**src/rtl/uart_fifo_port_pkg.sv**
```systemverilog
// Shared constants for the buffered UART port: default line rate, interrupt bit
// positions and TX feeder state encoding.
package uart_fifo_port_pkg;

    localparam int DEFAULT_BAUD = 115200;

    localparam int INT_RX  = 0;
    localparam int INT_TXE = 1;
    localparam int INT_OVR = 2;

    typedef enum logic [1:0] {
        TX_IDLE = 2'd0,
        TX_WAIT = 2'd1,
        TX_BUSY = 2'd2
    } feeder_state_t;

    function automatic int baud_div(input int clk_freq, input int baud);
        return clk_freq / baud;
    endfunction

endpackage

```
**src/rtl/uart_async_receiver.sv**
```systemverilog
// 8N1 serial receiver: samples mid-bit after a start edge, pulses data_ready for one cycle
// per byte with a valid stop bit.
module uart_async_receiver
    import uart_fifo_port_pkg::*;
#(
    parameter int CLK_FREQ = 20000000,
    parameter int BAUD     = DEFAULT_BAUD
) (
    input  logic       clk,
    input  logic       rst,
    input  logic       rx,
    output logic [7:0] rx_data,
    output logic       rx_ready
);
    localparam int DIV  = baud_div(CLK_FREQ, BAUD);
    localparam int HALF = DIV / 2;
    localparam int CW   = $clog2(DIV) + 1;

    logic          rx_meta;
    logic          rx_sync;
    logic          active;
    logic [CW-1:0] cnt;
    logic [CW-1:0] target;
    logic [3:0]    nbit;
    logic [7:0]    shreg;

    assign target = (nbit == 4'd0) ? CW'(HALF - 1) : CW'(DIV - 1);

    always_ff @(posedge clk or posedge rst) begin
        if (rst) begin
            rx_meta  <= 1'b1;
            rx_sync  <= 1'b1;
            active   <= 1'b0;
            cnt      <= '0;
            nbit     <= '0;
            shreg    <= '0;
            rx_data  <= '0;
            rx_ready <= 1'b0;
        end else begin
            rx_meta  <= rx;
            rx_sync  <= rx_meta;
            rx_ready <= 1'b0;
            if (!active) begin
                if (!rx_sync) begin
                    active <= 1'b1;
                    cnt    <= '0;
                    nbit   <= '0;
                end
            end else if (cnt == target) begin
                cnt <= '0;
                if (nbit == 4'd0) begin
                    // a start bit that is high again at mid-bit was a glitch
                    if (rx_sync) active <= 1'b0;
                    else         nbit   <= 4'd1;
                end else if (nbit <= 4'd8) begin
                    shreg <= {rx_sync, shreg[7:1]};
                    nbit  <= nbit + 4'd1;
                end else begin
                    active <= 1'b0;
                    if (rx_sync) begin
                        rx_data  <= shreg;
                        rx_ready <= 1'b1;
                    end
                end
            end else begin
                cnt <= cnt + CW'(1);
            end
        end
    end

endmodule

```
**src/rtl/uart_async_transmitter.sv**
```systemverilog
// 8N1 serial transmitter: one start pulse loads a byte, busy stays high until the stop bit ends.
module uart_async_transmitter
    import uart_fifo_port_pkg::*;
#(
    parameter int CLK_FREQ = 20000000,
    parameter int BAUD     = DEFAULT_BAUD
) (
    input  logic       clk,
    input  logic       rst,
    input  logic       tx_start,
    input  logic [7:0] tx_data,
    output logic       tx,
    output logic       tx_busy
);
    localparam int DIV = baud_div(CLK_FREQ, BAUD);
    localparam int CW  = $clog2(DIV) + 1;

    logic [CW-1:0] cnt;
    logic [3:0]    nbit;
    logic [8:0]    shreg;

    always_ff @(posedge clk or posedge rst) begin
        if (rst) begin
            tx      <= 1'b1;
            tx_busy <= 1'b0;
            cnt     <= '0;
            nbit    <= '0;
            shreg   <= '0;
        end else if (!tx_busy) begin
            tx <= 1'b1;
            if (tx_start) begin
                shreg   <= {1'b1, tx_data};
                tx      <= 1'b0;
                tx_busy <= 1'b1;
                cnt     <= '0;
                nbit    <= '0;
            end
        end else if (cnt == CW'(DIV - 1)) begin
            cnt <= '0;
            // nbit 9 is the stop bit; busy drops only once it has been held a full bit time
            if (nbit == 4'd9) begin
                tx_busy <= 1'b0;
            end else begin
                tx    <= shreg[0];
                shreg <= {1'b1, shreg[8:1]};
                nbit  <= nbit + 4'd1;
            end
        end else begin
            cnt <= cnt + CW'(1);
        end
    end

endmodule

```
**src/rtl/uart_sync_fifo.sv**
```systemverilog
// First-word-fall-through synchronous FIFO with a separate occupancy counter.
// A pop frees a slot in the same cycle, so a simultaneous push to a full FIFO is accepted.
module uart_sync_fifo #(
    parameter int WIDTH = 8,
    parameter int DEPTH = 16
) (
    input  logic                     clk,
    input  logic                     rst,
    input  logic                     push,
    input  logic                     pop,
    input  logic [WIDTH-1:0]         wdata,
    output logic [WIDTH-1:0]         rdata,
    output logic                     full,
    output logic                     empty,
    output logic [$clog2(DEPTH):0]   count
);
    localparam int AW = $clog2(DEPTH);

    logic [WIDTH-1:0] mem [DEPTH];
    logic [AW-1:0]    wr_ptr;
    logic [AW-1:0]    rd_ptr;
    logic             do_push;
    logic             do_pop;

    assign empty   = (count == '0);
    assign full    = (count == (AW+1)'(DEPTH));
    assign do_pop  = pop && !empty;
    assign do_push = push && (!full || do_pop);
    assign rdata   = empty ? '0 : mem[rd_ptr];

    // NOTE: sequential state uses non-blocking assignments so every register samples pre-edge values.
    always_ff @(posedge clk or posedge rst) begin
        if (rst) begin
            wr_ptr <= '0;
            rd_ptr <= '0;
            count  <= '0;
        end else begin
            if (do_push) wr_ptr <= wr_ptr + AW'(1);
            if (do_pop)  rd_ptr <= rd_ptr + AW'(1);
            case ({do_push, do_pop})
                2'b10:   count <= count + (AW+1)'(1);
                2'b01:   count <= count - (AW+1)'(1);
                default: count <= count;
            endcase
        end
    end

    // NOTE: storage is deliberately not reset; stale entries are never visible because rdata is gated by empty.
    always_ff @(posedge clk) begin
        if (do_push) mem[wr_ptr] <= wdata;
    end

endmodule

```
**src/rtl/uart_fifo_port.sv**
```systemverilog
// Buffered UART port: RX/TX byte FIFOs around the UART cores, a TX feeder FSM and
// rx-level / tx-empty / overrun interrupt causes with per-cause enables.
module uart_fifo_port
    import uart_fifo_port_pkg::*;
#(
    parameter int CLK_FREQ  = 20000000,
    parameter int BAUD      = DEFAULT_BAUD,
    parameter int RX_DEPTH  = 16,
    parameter int TX_DEPTH  = 16,
    parameter int RX_THRESH = 1
) (
    input  logic                        clk,
    input  logic                        rst,
    input  logic [7:0]                  tx_data,
    input  logic                        tx_push,
    output logic                        tx_full,
    output logic [$clog2(TX_DEPTH):0]   tx_count,
    output logic [7:0]                  rx_data,
    input  logic                        rx_pop,
    output logic                        rx_valid,
    output logic [$clog2(RX_DEPTH):0]   rx_count,
    input  logic [2:0]                  int_en,
    output logic [2:0]                  int_cause,
    output logic                        int_req,
    input  logic                        int_ack,
    output logic                        TxD,
    input  logic                        RxD
);
    localparam int TCW = $clog2(TX_DEPTH) + 1;
    localparam int RCW = $clog2(RX_DEPTH) + 1;

    feeder_state_t state;
    logic [7:0]    tx_head;
    logic [7:0]    tx_byte;
    logic          tx_empty;
    logic          tx_pop;
    logic          tx_start;
    logic          tx_busy;
    logic [7:0]    rx_byte;
    logic          rx_ready;
    logic          rx_full;
    logic          rx_empty;
    logic          txe;
    logic          ovr;
    logic          txe_set;
    logic          ovr_set;

    uart_sync_fifo #(.WIDTH(8), .DEPTH(TX_DEPTH)) u_tx_fifo (
        .clk   (clk),
        .rst   (rst),
        .push  (tx_push),
        .pop   (tx_pop),
        .wdata (tx_data),
        .rdata (tx_head),
        .full  (tx_full),
        .empty (tx_empty),
        .count (tx_count)
    );

    uart_sync_fifo #(.WIDTH(8), .DEPTH(RX_DEPTH)) u_rx_fifo (
        .clk   (clk),
        .rst   (rst),
        .push  (rx_ready),
        .pop   (rx_pop),
        .wdata (rx_byte),
        .rdata (rx_data),
        .full  (rx_full),
        .empty (rx_empty),
        .count (rx_count)
    );

    uart_async_transmitter #(.CLK_FREQ(CLK_FREQ), .BAUD(BAUD)) u_tx (
        .clk      (clk),
        .rst      (rst),
        .tx_start (tx_start),
        .tx_data  (tx_byte),
        .tx       (TxD),
        .tx_busy  (tx_busy)
    );

    uart_async_receiver #(.CLK_FREQ(CLK_FREQ), .BAUD(BAUD)) u_rx (
        .clk      (clk),
        .rst      (rst),
        .rx       (RxD),
        .rx_data  (rx_byte),
        .rx_ready (rx_ready)
    );

    assign rx_valid = !rx_empty;
    assign tx_pop   = (state == TX_IDLE) && !tx_empty && !tx_busy;

    // Head byte is latched on the pop edge so tx_start and its data appear together next cycle
    always_ff @(posedge clk or posedge rst) begin
        if (rst) begin
            state    <= TX_IDLE;
            tx_start <= 1'b0;
            tx_byte  <= '0;
        end else begin
            tx_start <= 1'b0;
            case (state)
                TX_IDLE: if (tx_pop) begin
                    tx_start <= 1'b1;
                    tx_byte  <= tx_head;
                    state    <= TX_WAIT;
                end
                TX_WAIT: if (tx_busy)  state <= TX_BUSY;
                TX_BUSY: if (!tx_busy) state <= TX_IDLE;
                default: state <= TX_IDLE;
            endcase
        end
    end

    // A push in the same cycle keeps the count at 1, so the FIFO is not actually draining
    assign txe_set = tx_pop && (tx_count == TCW'(1)) && !tx_push;
    assign ovr_set = rx_ready && rx_full && !rx_pop;

    assign int_cause[INT_RX]  = (rx_count >= RCW'(RX_THRESH));
    assign int_cause[INT_TXE] = txe;
    assign int_cause[INT_OVR] = ovr;

    always_ff @(posedge clk or posedge rst) begin
        if (rst) begin
            txe     <= 1'b0;
            ovr     <= 1'b0;
            int_req <= 1'b0;
        end else begin
            txe     <= txe_set || (txe && !int_ack);
            ovr     <= ovr_set || (ovr && !int_ack);
            int_req <= |(int_cause & int_en);
        end
    end

endmodule

```
**config.mk**
```make
export PLATFORM = asap7
export DESIGN_NAME = uart_fifo_port
export DESIGN_NICKNAME = d
export VERILOG_FILES = /design/src/rtl/uart_fifo_port_pkg.sv /design/src/rtl/uart_async_receiver.sv /design/src/rtl/uart_async_transmitter.sv /design/src/rtl/uart_sync_fifo.sv /design/src/rtl/uart_fifo_port.sv
export SDC_FILE = /design/constraint.sdc
export NUM_CORES = 1
export LEC_CHECK = 0
export BUFFER_PORTS_ARGS = -buffer_cell BUFx3_ASAP7_75t_R
export CAP_MARGIN = 20
export CORE_UTILIZATION = 47
export CORNER = BC
export DETAILED_ROUTE_END_ITERATION = 7
export PLACE_DENSITY = 0.64
export RECOVER_POWER = 100
export SLEW_MARGIN = 30
export SYNTH_ARGS = -nofsm -noshare
export SYNTH_HDL_FRONTEND = slang
export SYNTH_SLANG_ARGS = --single-unit
```
**constraint.sdc**
```tcl
# times in ps, capacitances in fF
create_clock -name clk -period 270 [get_ports clk]
set_input_delay 27 -clock clk [delete_from_list [all_inputs] [get_ports clk]]
set_output_delay 27 -clock clk [all_outputs]
set_load 2 [all_outputs]
```
# Word-level counts from Yosys, hierarchy flattened
# Memories as Yosys holds them, arrays and structs flattened. A register that Yosys moved wholly into a read port is not among the register bits.
# Cells that the tools add are included.
# word_totals
reg_bits	89
ramBits	256
wordCells	155
mem_count	2
# memory_table
name	depth	width	read_ports	rd_clocked_by_memory_dff	wr	line	source
u_rx_fifo.mem	16	8	1	0	1	uart_sync_fifo.sv:19	logic [WIDTH-1:0] mem [DEPTH];
u_tx_fifo.mem	16	8	1	1	1	uart_sync_fifo.sv:19	
# op_classes
n_addsub	12
order_cmp	2
eq_ne	21
muxes	52
n_bitwise	3
n_reduce_logical	39
# ops
operator	count
$mux W9	10
$mux W4	10
$add A4 B1 Y4 const B	6
$mux W1	24
$pmux W5 S2	2
$add A9 B1 Y9 const B	2
$mux W8	2
$ne A2 B2 Y1 const B	7
$logic_and A1 B1 Y1	12
$add A5 B1 Y5 const B	2
$eq A5 B5 Y1 const B	2
$logic_not A5 Y1	2
$sub A5 B1 Y5 const B	2
$eq A9 B8 Y1 const B	1
$eq A9 B9 Y1	1
$logic_not A1 Y1	8
$reduce_and A4 Y1	2
$eq A2 B1 Y1 const B	3
$eq A2 B2 Y1 const B	3
$mux W2	3
$pmux W2 S3	1
$reduce_and A3 Y1	2
$reduce_bool A2 Y1	3
$eq A5 B1 Y1 const B	1
13 further kinds	18

# Longest topological paths before layout
# Gate-level depths: netlist of run 1.
# logic_depth
word_depth	9
depth_mapped	9
ltp_nobuf	6

# Cells and area by module
# Synthesis of run 1 repeated with hierarchy kept, for this count alone.
# hier_totals
cells_unflattened	2019
hier_area_um2	259.378
# by_module_without_submodules
module	instances	cells_each	area_each_um2
uart_sync_fifo	2	813	101.448
uart_async_receiver	1	190	26.754
uart_async_transmitter	1	136	19.975
uart_fifo_port	1	67	9.754

# Worst setup path after synthesis of run 1
# OpenSTA, ideal clock, no wires.
# synth_path
kind	reg2reg
from	reg u_tx_fifo.count[1]
to	mem u_tx_fifo.mem[12][5]
setup_time_ps	7.1
t_arrival_ps	213.5
required_ps	262.9
setup_slack_ps	49.4
path_stages_with_launch	9
n_path_buf	2
period_less_slack_ps	220.6
path_cell_list	DFFASRHQNx1 > AND4x2 > NAND3x2 > AND4x2 > AND3x1 > BUFx6f > BUFx12f > NOR2x1 > AO21x2
# synth_via
elab_chain_len	9
elab_cells_between_ends	11
# synth_rtl
element	line	source
from (decl)	uart_sync_fifo.sv:15	output logic [$clog2(DEPTH):0] count
from (signal assigned)	uart_sync_fifo.sv:41	2'b10: count <= count + (AW+1)'(1);
from (signal assigned)	uart_sync_fifo.sv:42	2'b01: count <= count - (AW+1)'(1);
from (signal assigned)	uart_sync_fifo.sv:43	default: count <= count;
$logic_not A5 Y1	uart_sync_fifo.sv:25	assign empty = (count == '0);
$logic_not A1 Y1	uart_sync_fifo.sv:27, uart_fifo_port.sv:90	
$logic_and A1 B1 Y1 (2 in series)	uart_fifo_port.sv:90	assign tx_pop = (state == TX_IDLE) && !tx_empty && !tx_busy;
$logic_and A1 B1 Y1	uart_sync_fifo.sv:27	assign do_pop = pop && !empty;
$logic_or A1 B1 Y1 *	uart_sync_fifo.sv:28	assign do_push = push && (!full || do_pop);
$logic_and A1 B1 Y1 *	uart_sync_fifo.sv:28	
$mux W1 *	uart_sync_fifo.sv:50	if (do_push) mem[wr_ptr] <= wdata;
$mux W1 (not written as such) *	uart_sync_fifo.sv:50	
to (decl)	uart_sync_fifo.sv:19	
# Mark *: on every way between the ends. The rest lies on a longest branch, timed or not.

# Worst setup path in the final report of run 1
# layout_path
from	reg u_rx_fifo.rd_ptr[1]
to	out rx_data[1]
# layout_via
elab_chain_len	2
# layout_rtl
element	line	source
from (decl)	uart_sync_fifo.sv:21	logic [AW-1:0] rd_ptr;
from (signal assigned)	uart_sync_fifo.sv:39	if (do_pop) rd_ptr <= rd_ptr + AW'(1);
$mem_v2 Z16 W8	-	
$mux W8	uart_sync_fifo.sv:29	assign rdata = empty ? '0 : mem[rd_ptr];
to (decl)	uart_fifo_port.sv:18	output logic [7:0] rx_data,
# No other way between the ends.

==> run_results.csv, run 1 <==
group,metric,value,unit
setup_path,worstPathRequired,243,ps
finish,drive_gt1_share,23.2,%
pwr,p_clk_share,22.3,%
cts,clockBufferDepth,3,
cts,cts.sinks,353,
synthesis,yosysSeqAreaShare,45.1,%
worst_hold_path,hold_end,"u_tx_fifo.count[4]",
cts,cts_made_buffers,20,
routing,routedWlPerCell,2.47,um
routing,avgViaCountPerCell,7.75,
global_routing,overflow,0,
routing,drc,0,
synthesis,synth_cell_types,44,
placement,routabilityCongestion,0.588,
sta,relSlewSlack,34.6,%
cts,htree_levels,1,
sta,worst_pin_slew,209,ps
setup_path,reg2reg_from,"u_rx_fifo.count[1]",
floorplan,pin_count,42,
cts,cts.root.buffer_cell,"BUFx8",
run,maxCapViolCount,0,
pwr,p_sw_share,30.5,%
sta,final.setup.worst_slack,-24.1,ps
floorplan,core,519,um^2
cts,clk_pin_slew,14,ps
global_routing,grt_pass1_vias,14300,
global_routing,grt_max_degree,38,
setup_path,crit_type,"reg2out",
pwr,p_leak,162,nW
routing,routed_wl,5.22,mm
global_routing,grt_pass1_wl,7.92,mm
setup_path,r2r_cells,6,
sta,drv_slew,0,
sta,period_share,109,%
pwr,switching_power,2.08,mW
setup_path,start_kind,"flop",
setup_path,worstReg2RegEnd,"u_rx_fifo.mem[11][2]",
setup_path,cp_slowest_cell,"DFFASRHQNx1",
floorplan,placementRows,84,
routing,via_count,16400,
sta,fmax,3400,MHz
finish,layout.nets,1952,
synthesis,syn_avg_cell_area,0.135,um^2
sta,fin_skew,7.82,ps
pwr,comb_power_share,34.4,%
synthesis,syn_inst,1824,
setup_path,cp_max_fo,8,
setup_path,cp-end-kind,"output port",
pwr,powerDensity,25700,mW/mm^2
synthesis,netlist_area,247,um^2
synthesis,synth_warnings,1,
finish,fin_util,51.0,%
placement,placement.io_buffers,41,
sta,setup_viol,8,
pwr,ir_worst_vdd,9080,uV
finish,final_cell_mix,"256 x DFFHQNx1, 240 x AO21x1, 161 x NOR2x1, 148 x INVx1, 135 x AOI21x1",
routing,drt_pass1_iterations,4,
synthesis,yosys_register_bits,353,
finish,syn_to_final_growth,7.19,%
sta,min_period,294,ps
setup_path,crit_chain,"BUFx6f > BUFx6f > BUFx16f > NAND2x1 > OA211x2 > OR3x1 > AND3x1 > AO21x1 > BUFx3",
sta,hold_viol,0,
worst_hold_path,worstHoldPathCells,3,
finish,antenna_cells,0,
setup_path,worstPathArrival,267,ps
floorplan,fp.dieH,24.9,um
floorplan,die_width,24.9,um
cts,tritoncts,"done",
synthesis,ys.flop_type,"DFFHQNx1",
outcome,violations,"setup timing",
finish,mostFrequentLayoutCell,"DFFHQNx1",
synthesis,async_flop_share,27.5,%
worst_hold_path,hp-class,"in2reg",
worst_hold_path,min_from,"tx_push",
outcome,status,"finished with violations",
cts,clkLatencyLatePin,70,ps
placement,hpwl,3.39,mm
setup_path,path_common_cell,"BUFx6f",
floorplan,start_util,47.6,%
pwr,p_seq_share,43.3,%
setup_path,slowest_delay,46,ps
pwr,power.internal,4.74,mW
sta,rsz0062_at_grt,"true",
floorplan,fp.dieArea,621,um^2
setup_path,reg2reg_slack,2,ps
routing,drtIter0Drc,454,
routing,drtAntennaViolNets,0,
global_routing,grt_usage,9.95,%
sta,tns,-183,ps
area by class of cell:
cell class / instances / area, um^2
fillers: 2650 / 254
clock buffers: 30 / 7.74
flip-flops and latches: 353 / 111
multi-input cells: 1182 / 117
well taps: 168 / 4.90
inverters: 150 / 6.59
tie cells: 97 / 4.24
repair buffers: 131 / 12.1
clock inverters: 6 / 0.919
logic make-up (layout without fill, tap and decap cells):
group           after synthesis  in the layout  synth area share, %
buf+inv                     288            317                 7.29
simple gates                601            601                 21.9
other cells                   1             97               0.0177
flops                       353            353                 45.1
xor+xnor                     26             26                 1.69
compound gates              555            555                 24.0
power groups by stage:
stage | combinational, mW | clock (mW) | sequential (mW)
CTS | 2.39 | 1.53 | 2.95
global placement | 2.20 | 0 | 3.02
finish | 2.35 | 1.52 | 2.95
detailed placement | 2.21 | 0 | 3.02
global route | 2.44 | 1.59 | 2.97
floorplan | 1.95 | 0 | 2.97
per-stage QoR:
step / hold slack [ps] / power, mW / setup slack [ps] / cells / instance area (um^2)
after floorplan: 17.0 / 4.92 / 49.4 / 1920 / 251
after global routing: 0.957 / 7.01 / -31.8 / 2117 / 265
after CTS: 0.0975 / 6.88 / -23.1 / 2115 / 266
after global placement: 27.4 / 5.22 / 18.5 / 2026 / 252
final: 3.35 / 6.82 / -24.1 / 2117 / 265
after detailed placement: 27.4 / 5.23 / 13.9 / 2026 / 252
registers in the layout, summed over array words and instances, names as in the netlist, 2 cells and up:
name              flops
u_rx_fifo.mem       128
u_tx_fifo.mem       128
u_rx.cnt              9
u_tx.cnt              9
u_tx.shreg            9
tx_byte               8
u_rx.rx_data          8
u_rx.shreg            8
u_rx_fifo.count       5
u_tx_fifo.count       5
u_rx.nbit             4
u_rx_fifo.rd_ptr      4
u_rx_fifo.wr_ptr      4
u_tx.nbit             4
u_tx_fifo.rd_ptr      4
u_tx_fifo.wr_ptr      4
state                 2
worst max path at each step:
| stage | start | to | slack (ps) | cells past startpoint |
|---|---|---|---|---|
| finish | u_rx_fifo.rd_ptr[1] | rx_data[1] | -24 | 9 |
| global route | u_rx_fifo.rd_ptr[1] | rx_data[5] | -32 | 8 |
| CTS | u_rx_fifo.rd_ptr[1] | rx_data[0] | -23 | 8 |
| detailed placement | u_rx_fifo.count[0] | u_rx_fifo.mem[4][6] | 14 | 6 |
| global placement | u_rx_fifo.count[0] | u_rx_fifo.mem[4][4] | 19 | 6 |
| floorplan | u_tx_fifo.count[1] | u_tx_fifo.mem[12][5] | 49 | 8 |
what timing repair did:
action | CTS | global route
gates resized for setup | 13 | 1
pin swaps | 2 | 4
hold buffers | 41 | 3
endpoints found under the setup margin | 10 | 8
setup buffers | 6 | 0
hold endpoints to repair | 167 | 3
cloned | 6 | 0
cells in the mapped netlist, types with 8 or more instances:
| master | n | area (um^2) |
|---|---|---|
| OA211x2 | 60 | 7.00 |
| NOR2x1 | 160 | 14.0 |
| AND3x1 | 126 | 11.0 |
| AOI21x1 | 135 | 15.7 |
| INVx1 | 148 | 6.47 |
| AND4x1 | 10 | 1.02 |
| NAND2x1 | 100 | 8.75 |
| AO221x1 | 32 | 4.67 |
| AO222x2 | 9 | 1.57 |
| OAI21x1 | 13 | 1.52 |
| OR2x2 | 11 | 0.962 |
| BUFx2 | 105 | 7.65 |
| AND2x2 | 117 | 10.2 |
| AND2x4 | 9 | 1.31 |
| OA222x2 | 8 | 1.40 |
| DFFASRHQNx1 | 97 | 36.8 |
| XNOR2x2 | 19 | 3.05 |
| DFFHQNx1 | 256 | 74.6 |
| OA21x2 | 36 | 3.67 |
| OR4x1 | 13 | 1.33 |
| BUFx3 | 23 | 2.01 |
| OR3x1 | 40 | 3.50 |
| AO21x1 | 240 | 21.0 |
critical path: cells and delay by family (launching register included):
kind                   cells  cell delay (ps)
and+or+nand+nor            3               43
DFF                        1               46
AOI/OAI and AO/OA          2               41
buffers and inverters      4               64
per-layer routing:
| layer | global-route usage (%) | wire length, um |
|---|---|---|
| M2 | 24.6 | 2110 |
| M3 | 20.7 | 2600 |
| M4 | 1.53 | 414 |
| M5 | 1.42 | 98 |
| M6 | 0 | 0 |
| M7 | 0 | 0 |
No activity file was read; power rests on OpenSTA's default activity.
==> inputs of run 2 (changes only) <==
--- a/config.mk
+++ b/config.mk
@@ -10,6 +10,7 @@
 export CORE_UTILIZATION = 47
 export CORNER = BC
 export DETAILED_ROUTE_END_ITERATION = 7
+export HOLD_SLACK_MARGIN = 10.0
 export PLACE_DENSITY = 0.64
 export RECOVER_POWER = 100
 export SLEW_MARGIN = 30
==> run_results.csv, run 2 (same netlist as run 1, synthesis figures left out) <==
group,metric,value,unit
worst_hold_path,hp-class,"in2reg",
finish,final_cell_area,265,um^2
sta,final.setup.worst_slack,-25.5,ps
outcome,status,"finished with violations",
pwr,ir_worst_vdd,9110,uV
finish,mostFrequentLayoutCell,"DFFHQNx1",
routing,m3_length,2.58,mm
setup_path,cp-end-kind,"output port",
setup_path,worstPathArrival,269,ps
finish,antenna_cells,0,
run,maxCapViolCount,0,
setup_path,cp_max_fo,8,
sta,relSlewSlack,56.5,%
setup_path,crit_type,"reg2out",
setup_path,start_kind,"flop",
sta,period_share,109,%
global_routing,grt_usage,9.89,%
routing,drc,0,
routing,routed_wl,5.18,mm
finish,drive_gt1_share,23.3,%
cts,clockBufferDepth,3,
pwr,powerDensity,25700,mW/mm^2
sta,min_period,296,ps
floorplan,placementRows,84,
routing,drtIter0Drc,455,
placement,placed_area,252,um^2
sta,rsz0062_at_grt,"true",
sta,hold_viol,0,
cts,cts_made_buffers,20,
cts,clkLatencyLatePin,70,ps
global_routing,grt_max_degree,38,
sta,worst_pin_slew,139,ps
pwr,switching_power,2.08,mW
placement,routabilityCongestion,0.588,
sta,fmax,3380,MHz
routing,routedWlPerCell,2.45,um
global_routing,overflow,0,
finish,stdcell_count,2118,
global_routing,grt_pass1_vias,14400,
pwr,p_seq_share,43.3,%
pwr,p_leak,162,nW
floorplan,core,519,um^2
cts,cts.root.buffer_cell,"BUFx8",
finish,largestRegisters,"u_rx_fifo.mem (128), u_tx_fifo.mem (128)",
floorplan,start_util,47.6,%
floorplan,fp.dieH,24.9,um
floorplan,fp.dieArea,621,um^2
pwr,power.internal,4.74,mW
pwr,comb_power_share,34.4,%
routing,drtAntennaViolNets,0,
sta,hold_ws,16.1,ps
cts,clk_pin_slew,14,ps
routing,m2Wirelength,2.12,mm
placement,hpwl,3.39,mm
cts,cts.sinks,353,
floorplan,die_width,24.9,um
pwr,p_clk_share,22.3,%
floorplan,pin_count,42,
cts,htree_levels,1,
routing,wl_m4,387,um
outcome,violations,"setup timing",
finish,final_cell_mix,"256 x DFFHQNx1, 240 x AO21x1, 161 x NOR2x1, 148 x INVx1, 135 x AOI21x1",
finish,layout.nets,1953,
placement,placement.io_buffers,41,
placement,dp_cells,2026,
pwr,total_power,6.82,mW
finish,n_fill_cell,2652,
routing,via_count,16300,
pwr,p_sw_share,30.5,%
sta,drv_slew,0,
cts,tritoncts,"done",
finish,syn_to_final_growth,7.22,%
sta,fin_skew,7.67,ps
routing,avgViaCountPerCell,7.72,
global_routing,grt_pass1_wl,7.89,mm
routing,drt_pass1_iterations,5,
sta,setup_viol,8,
setup_path,worstPathRequired,243,ps
==> run 2: changes by cell type in the layout (fill, tap and decap cells not counted) <==
| cell | before | now |
|---|---|---|
| BUFx2 | 76 | 77 |
==> run 2: timing repair <==
| item | in CTS | in global routing |
|---|---|---|
| pin swaps | 2 | 4 |
| hold buffers | 44 | 1 |
| resized for setup | 13 | 1 |
| hold endpoints to repair | 171 | 1 |
| cloned | 6 | 0 |
| setup buffers | 6 | 0 |
| endpoints found under the setup margin | 10 | 8 |
==> run 2: area by class of cell <==
class | instances | area (um^2) | share of cell area (%)
flip-flops and latches | 353 | 111 | 42.1
tie cells | 97 | 4.24 | 1.60
clock buffers | 30 | 7.74 | 2.92
repair buffers | 132 | 12.2 | 4.61
well taps | 168 | 4.90 | 1.85
multi-input cells | 1182 | 117 | 44.1
inverters | 150 | 6.59 | 2.49
clock inverters | 6 | 0.919 | 0.347
==> run 2: final timing paths <==
path | startpoint | end | slack, ps | cells past startpoint
setup / recovery | u_rx_fifo.rd_ptr[1] | rx_data[1] | -26 | 9
hold / removal | int_en[2] | int_req | 16 | 5
setup reg to reg | u_rx_fifo.count[1] | u_rx_fifo.mem[11][2] | 2 | 6
hold reg to reg | u_rx.rx_meta | u_rx.rx_sync | 32 | 1
max in group asynchronous | rst | u_rx_fifo.count[3] | 150 | 8
min in group asynchronous | rst | u_rx.rx_meta | 31 | 7
==> run 2: metrics by stage <==
step,utilization (%),TNS [ps],setup WS [ps]
3_3_place_gp,48.6,0,18.5
3_5_place_dp,48.6,0,13.9
5_1_grt,51.0,-299,-31.8
4_1_cts,51.3,-179,-23.1
2_1_floorplan,-,0,49.4
6_report,51.0,-186,-25.5
==> run 2: metal layers <==
layer  global-route usage [%]  share of wire (%)  vias to the layer above
M2                       24.4                 41                     9149
M6                          0                  0                        0
M3                       20.6                 50                      809
M1                          -                  -                     6316
M7                          0                  0                        -
M5                       1.44                1.9                        0
M4                       1.55                7.5                       72
==> run 2: power by group through the flow <==
| stage | logic, mW | clock network (mW) | registers (mW) |
|---|---|---|---|
| after floorplan | 1.95 | 0 | 2.97 |
| after global placement | 2.20 | 0 | 3.02 |
| after detailed placement | 2.21 | 0 | 3.02 |
| after CTS | 2.39 | 1.53 | 2.95 |
| after global routing | 2.44 | 1.59 | 2.97 |
| final | 2.35 | 1.52 | 2.95 |
==> run 2: worst max-delay path, cell delays in order, from the launching register on <==
cell,delay [ps]
DFFASRHQNx1,46
BUFx6f,19
BUFx6f,15
BUFx16f,16
NAND2x1,6
OA211x2,25
OR3x1,23
AND3x1,15
AO21x1,16
BUFx3,14
==> inputs of run 3 (changes only) <==
--- a/config.mk
+++ b/config.mk
@@ -5,6 +5,7 @@
 export SDC_FILE = /design/constraint.sdc
 export NUM_CORES = 1
 export LEC_CHECK = 0
+export ABC_AREA = 1
 export BUFFER_PORTS_ARGS = -buffer_cell BUFx3_ASAP7_75t_R
 export CAP_MARGIN = 20
 export CORE_UTILIZATION = 47
==> run_results.csv, run 3 <==
group,metric,value,unit
sta,min_period,275,ps
setup_path,crit_chain,"INVx3 > BUFx16f > AO21x1 > AO21x1 > AOI21x1 > OAI21x1 > AOI21x1 > BUFx3",
sta,final.setup.worst_slack,-5.48,ps
setup_path,cp-end-kind,"output port",
setup_path,crit_family,"compound AO/OA/AOI/OAI gates",
synthesis,synth_fa_ha_area_share,0,%
synthesis,yosys_register_bits,353,
cts,clockBufferDepth,3,
setup_path,cp.depth,8,
synthesis,syn_avg_cell_area,0.124,um^2
routing,drtAntennaViolNets,0,
pwr,ir_worst_vdd,12200,uV
synthesis,synthTopCellsByCount,"534 x NOR2x1, 350 x INVx1, 286 x AOI21x1",
floorplan,die_width,27.1,um
setup_path,crit_type,"reg2out",
floorplan,start_util,47.5,%
finish,final_cell_mix,"535 x NOR2x1, 350 x INVx1, 286 x AOI21x1, 256 x DFFHQNx1, 226 x AO21x1",
finish,seqCellArea,111,um^2
sta,drv_slew,0,
setup_path,r2r_cells,9,
setup_path,reg2reg_slack,-5,ps
sta,hold_viol,0,
cts,clk_pin_slew,17,ps
sta,rsz0062_at_grt,"true",
sta,relSlewSlack,57.2,%
synthesis,synth_warnings,1,
global_routing,grt_pass1_wl,9.16,mm
worst_hold_path,worstHoldPathCells,6,
pwr,powerDensity,24400,mW/mm^2
synthesis,async_flop_share,27.5,%
sta,worst_pin_slew,137,ps
outcome,status,"finished with violations",
run,maxCapViolCount,0,
global_routing,overflow,0,
placement,hpwl,3.77,mm
synthesis,synth_cell_types,40,
synthesis,yosysMostFrequentCell,"NOR2x1",
sta,hold_ws,14.1,ps
floorplan,core,621,um^2
floorplan,fp.dieArea,732,um^2
routing,via_count,19100,
finish,layout.nets,2495,
synthesis,synth_simple_gate_area_share,25.5,%
synthesis,yosysTopAreaCell,"DFFHQNx1",
finish,largestRegisters,"u_rx_fifo.mem (128), u_tx_fifo.mem (128)",
global_routing,grt_pass1_vias,17700,
routing,routed_wl,5.80,mm
routing,drt_pass1_iterations,4,
outcome,violations,"setup timing",
sta,period_share,102,%
finish,n_fill_cell,3221,
synthesis,synthTopCellsByArea,"DFFHQNx1 25%, NOR2x1 16%, DFFASRHQNx1 12%",
routing,drtIter0Drc,395,
worst_hold_path,hp-class,"in2reg",
synthesis,synthXorXnorAreaFrac,1.68,%
synthesis,syn_inst,2381,
global_routing,grt_usage,9.53,%
cts,cts_made_buffers,21,
finish,antenna_cells,0,
cts,htree_levels,1,
pwr,p_leak,176,nW
finish,multiInputGateArea,151,um^2
worst_hold_path,hold_end,"u_tx_fifo.count[4]",
synthesis,yosysTopAreaCellShare,25.3,%
placement,placement.io_buffers,41,
sta,fin_skew,7.18,ps
setup_path,worstReg2RegEnd,"u_rx_fifo.mem[13][2]",
synthesis,yosysSeqAreaShare,37.8,%
cts,cts.sinks,353,
setup_path,slowest_delay,48,ps
setup_path,worstPathRequired,243,ps
setup_path,worstPathArrival,248,ps
finish,drive_gt1_share,12.6,%
synthesis,synth-compound-area-share,24.2,%
setup_path,cp_slowest_cell,"DFFASRHQNx1",
worst_hold_path,min_from,"tx_push",
routing,drc,0,
synthesis,netlist_area,295,um^2
routing,m2Wirelength,2.28,mm
placement,dp_slack,30.0,ps
cts,tritoncts,"done",
placement,routabilityCongestion,0.562,
setup_path,worst-path-buf-inv,3,
routing,wl_m4,454,um
synthesis,synth_comb_area_leader,"simple AND/OR/NAND/NOR gates",
floorplan,placementRows,92,
setup_path,reg2reg_from,"u_rx_fifo.count[1]",
global_routing,grt_max_degree,73,
floorplan,pin_count,42,
finish,mostFrequentLayoutCell,"NOR2x1",
routing,routedWlPerCell,2.17,um
finish,fin_util,50.0,%
cts,cts.root.buffer_cell,"BUFx8",
setup_path,cp_max_fo,24,
sta,setup_viol,16,
finish,syn_to_final_growth,5.27,%
sta,tns,-61.1,ps
routing,m3_length,2.96,mm
floorplan,fp.dieH,27.1,um
routing,avgViaCountPerCell,7.12,
synthesis,ys.flop_type,"DFFHQNx1",
setup_path,start_kind,"flop",
cts,clkLatencyLatePin,70,ps
sta,fmax,3630,MHz
[run 3: cell types whose count changed in the layout (fill, tap and decap cells not counted), sizes merged, moves of 60 or more]
cell	change
AND3	-84
OAI21	+77
INV	+203
OA211	-60
AND2	-107
AOI21	+151
NOR2	+379
[run 3: worst max-delay path by stage]
stage | end | from
finish | rx_data[0] | u_rx_fifo.rd_ptr[0]
global placement | u_rx_fifo.mem[7][2] | u_rx_fifo.count[1]
CTS | rx_data[2] | u_rx_fifo.rd_ptr[0]
floorplan | u_rx_fifo.mem[7][6] | u_rx_fifo.count[1]
global route | rx_data[0] | u_rx_fifo.rd_ptr[0]
detailed placement | u_rx_fifo.mem[7][7] | u_rx_fifo.count[1]
[run 3: area by class of cell]
class                      instances  area share, %
inverter                         353           5.00
timing repair buffer             151           4.41
tie                               97           1.37
clock buffer                      32           2.69
multi-input combinational       1501           48.8
clock inverter                     5          0.183
tap                              184           1.73
sequential                       353           35.9
[run 3: worst min-delay path: stages]
cell     delay [ps]
BUFx2            10
BUFx3            13
BUFx2            15
OR4x1            12
OA21x2           13
OAI21x1           6
[run 3: where the power goes]
group	internal [mW]	switching (mW)
logic	1.25	1.87
registers	2.59	0.279
clock network	0.873	0.729
[run 3: cell families (layout without fill, tap and decap cells)]
logic type / after synthesis / in the layout
compound gates: 672 / 672
flops: 353 / 353
other cells: 1 / 97
buf+inv: 527 / 541
simple gates: 797 / 798
xor+xnor: 31 / 31
[run 3: per-stage QoR]
| step | std cells | total power, mW | area [um^2] |
|---|---|---|---|
| after floorplan | 2477 | 5.64 | 299 |
| after global placement | 2585 | 5.89 | 298 |
| after detailed placement | 2585 | 5.92 | 298 |
| after CTS | 2675 | 7.62 | 312 |
| after global routing | 2676 | 7.83 | 311 |
| final | 2676 | 7.59 | 311 |
[run 3: layer usage]
metal  track usage, %  part of all wire, %  vias to the layer above
M7                  0                    0                        -
M6                  0                    0                        0
M5               1.34                  1.9                        0
M4               1.82                  7.8                       67
M3               20.2                   51                      741
M2               22.7                   39                    10700
M1                  -                    -                     7575
[run 3: repair_timing]
action / 4_1_cts / 5_1_grt
pin swaps: 4 / 1
setup endpoints to repair: 10 / 10
setup buffers: 5 / 0
hold buffers: 44 / 0
hold endpoints to repair: 173 / 0
gates cloned: 4 / 1
gates resized for setup: 20 / 5
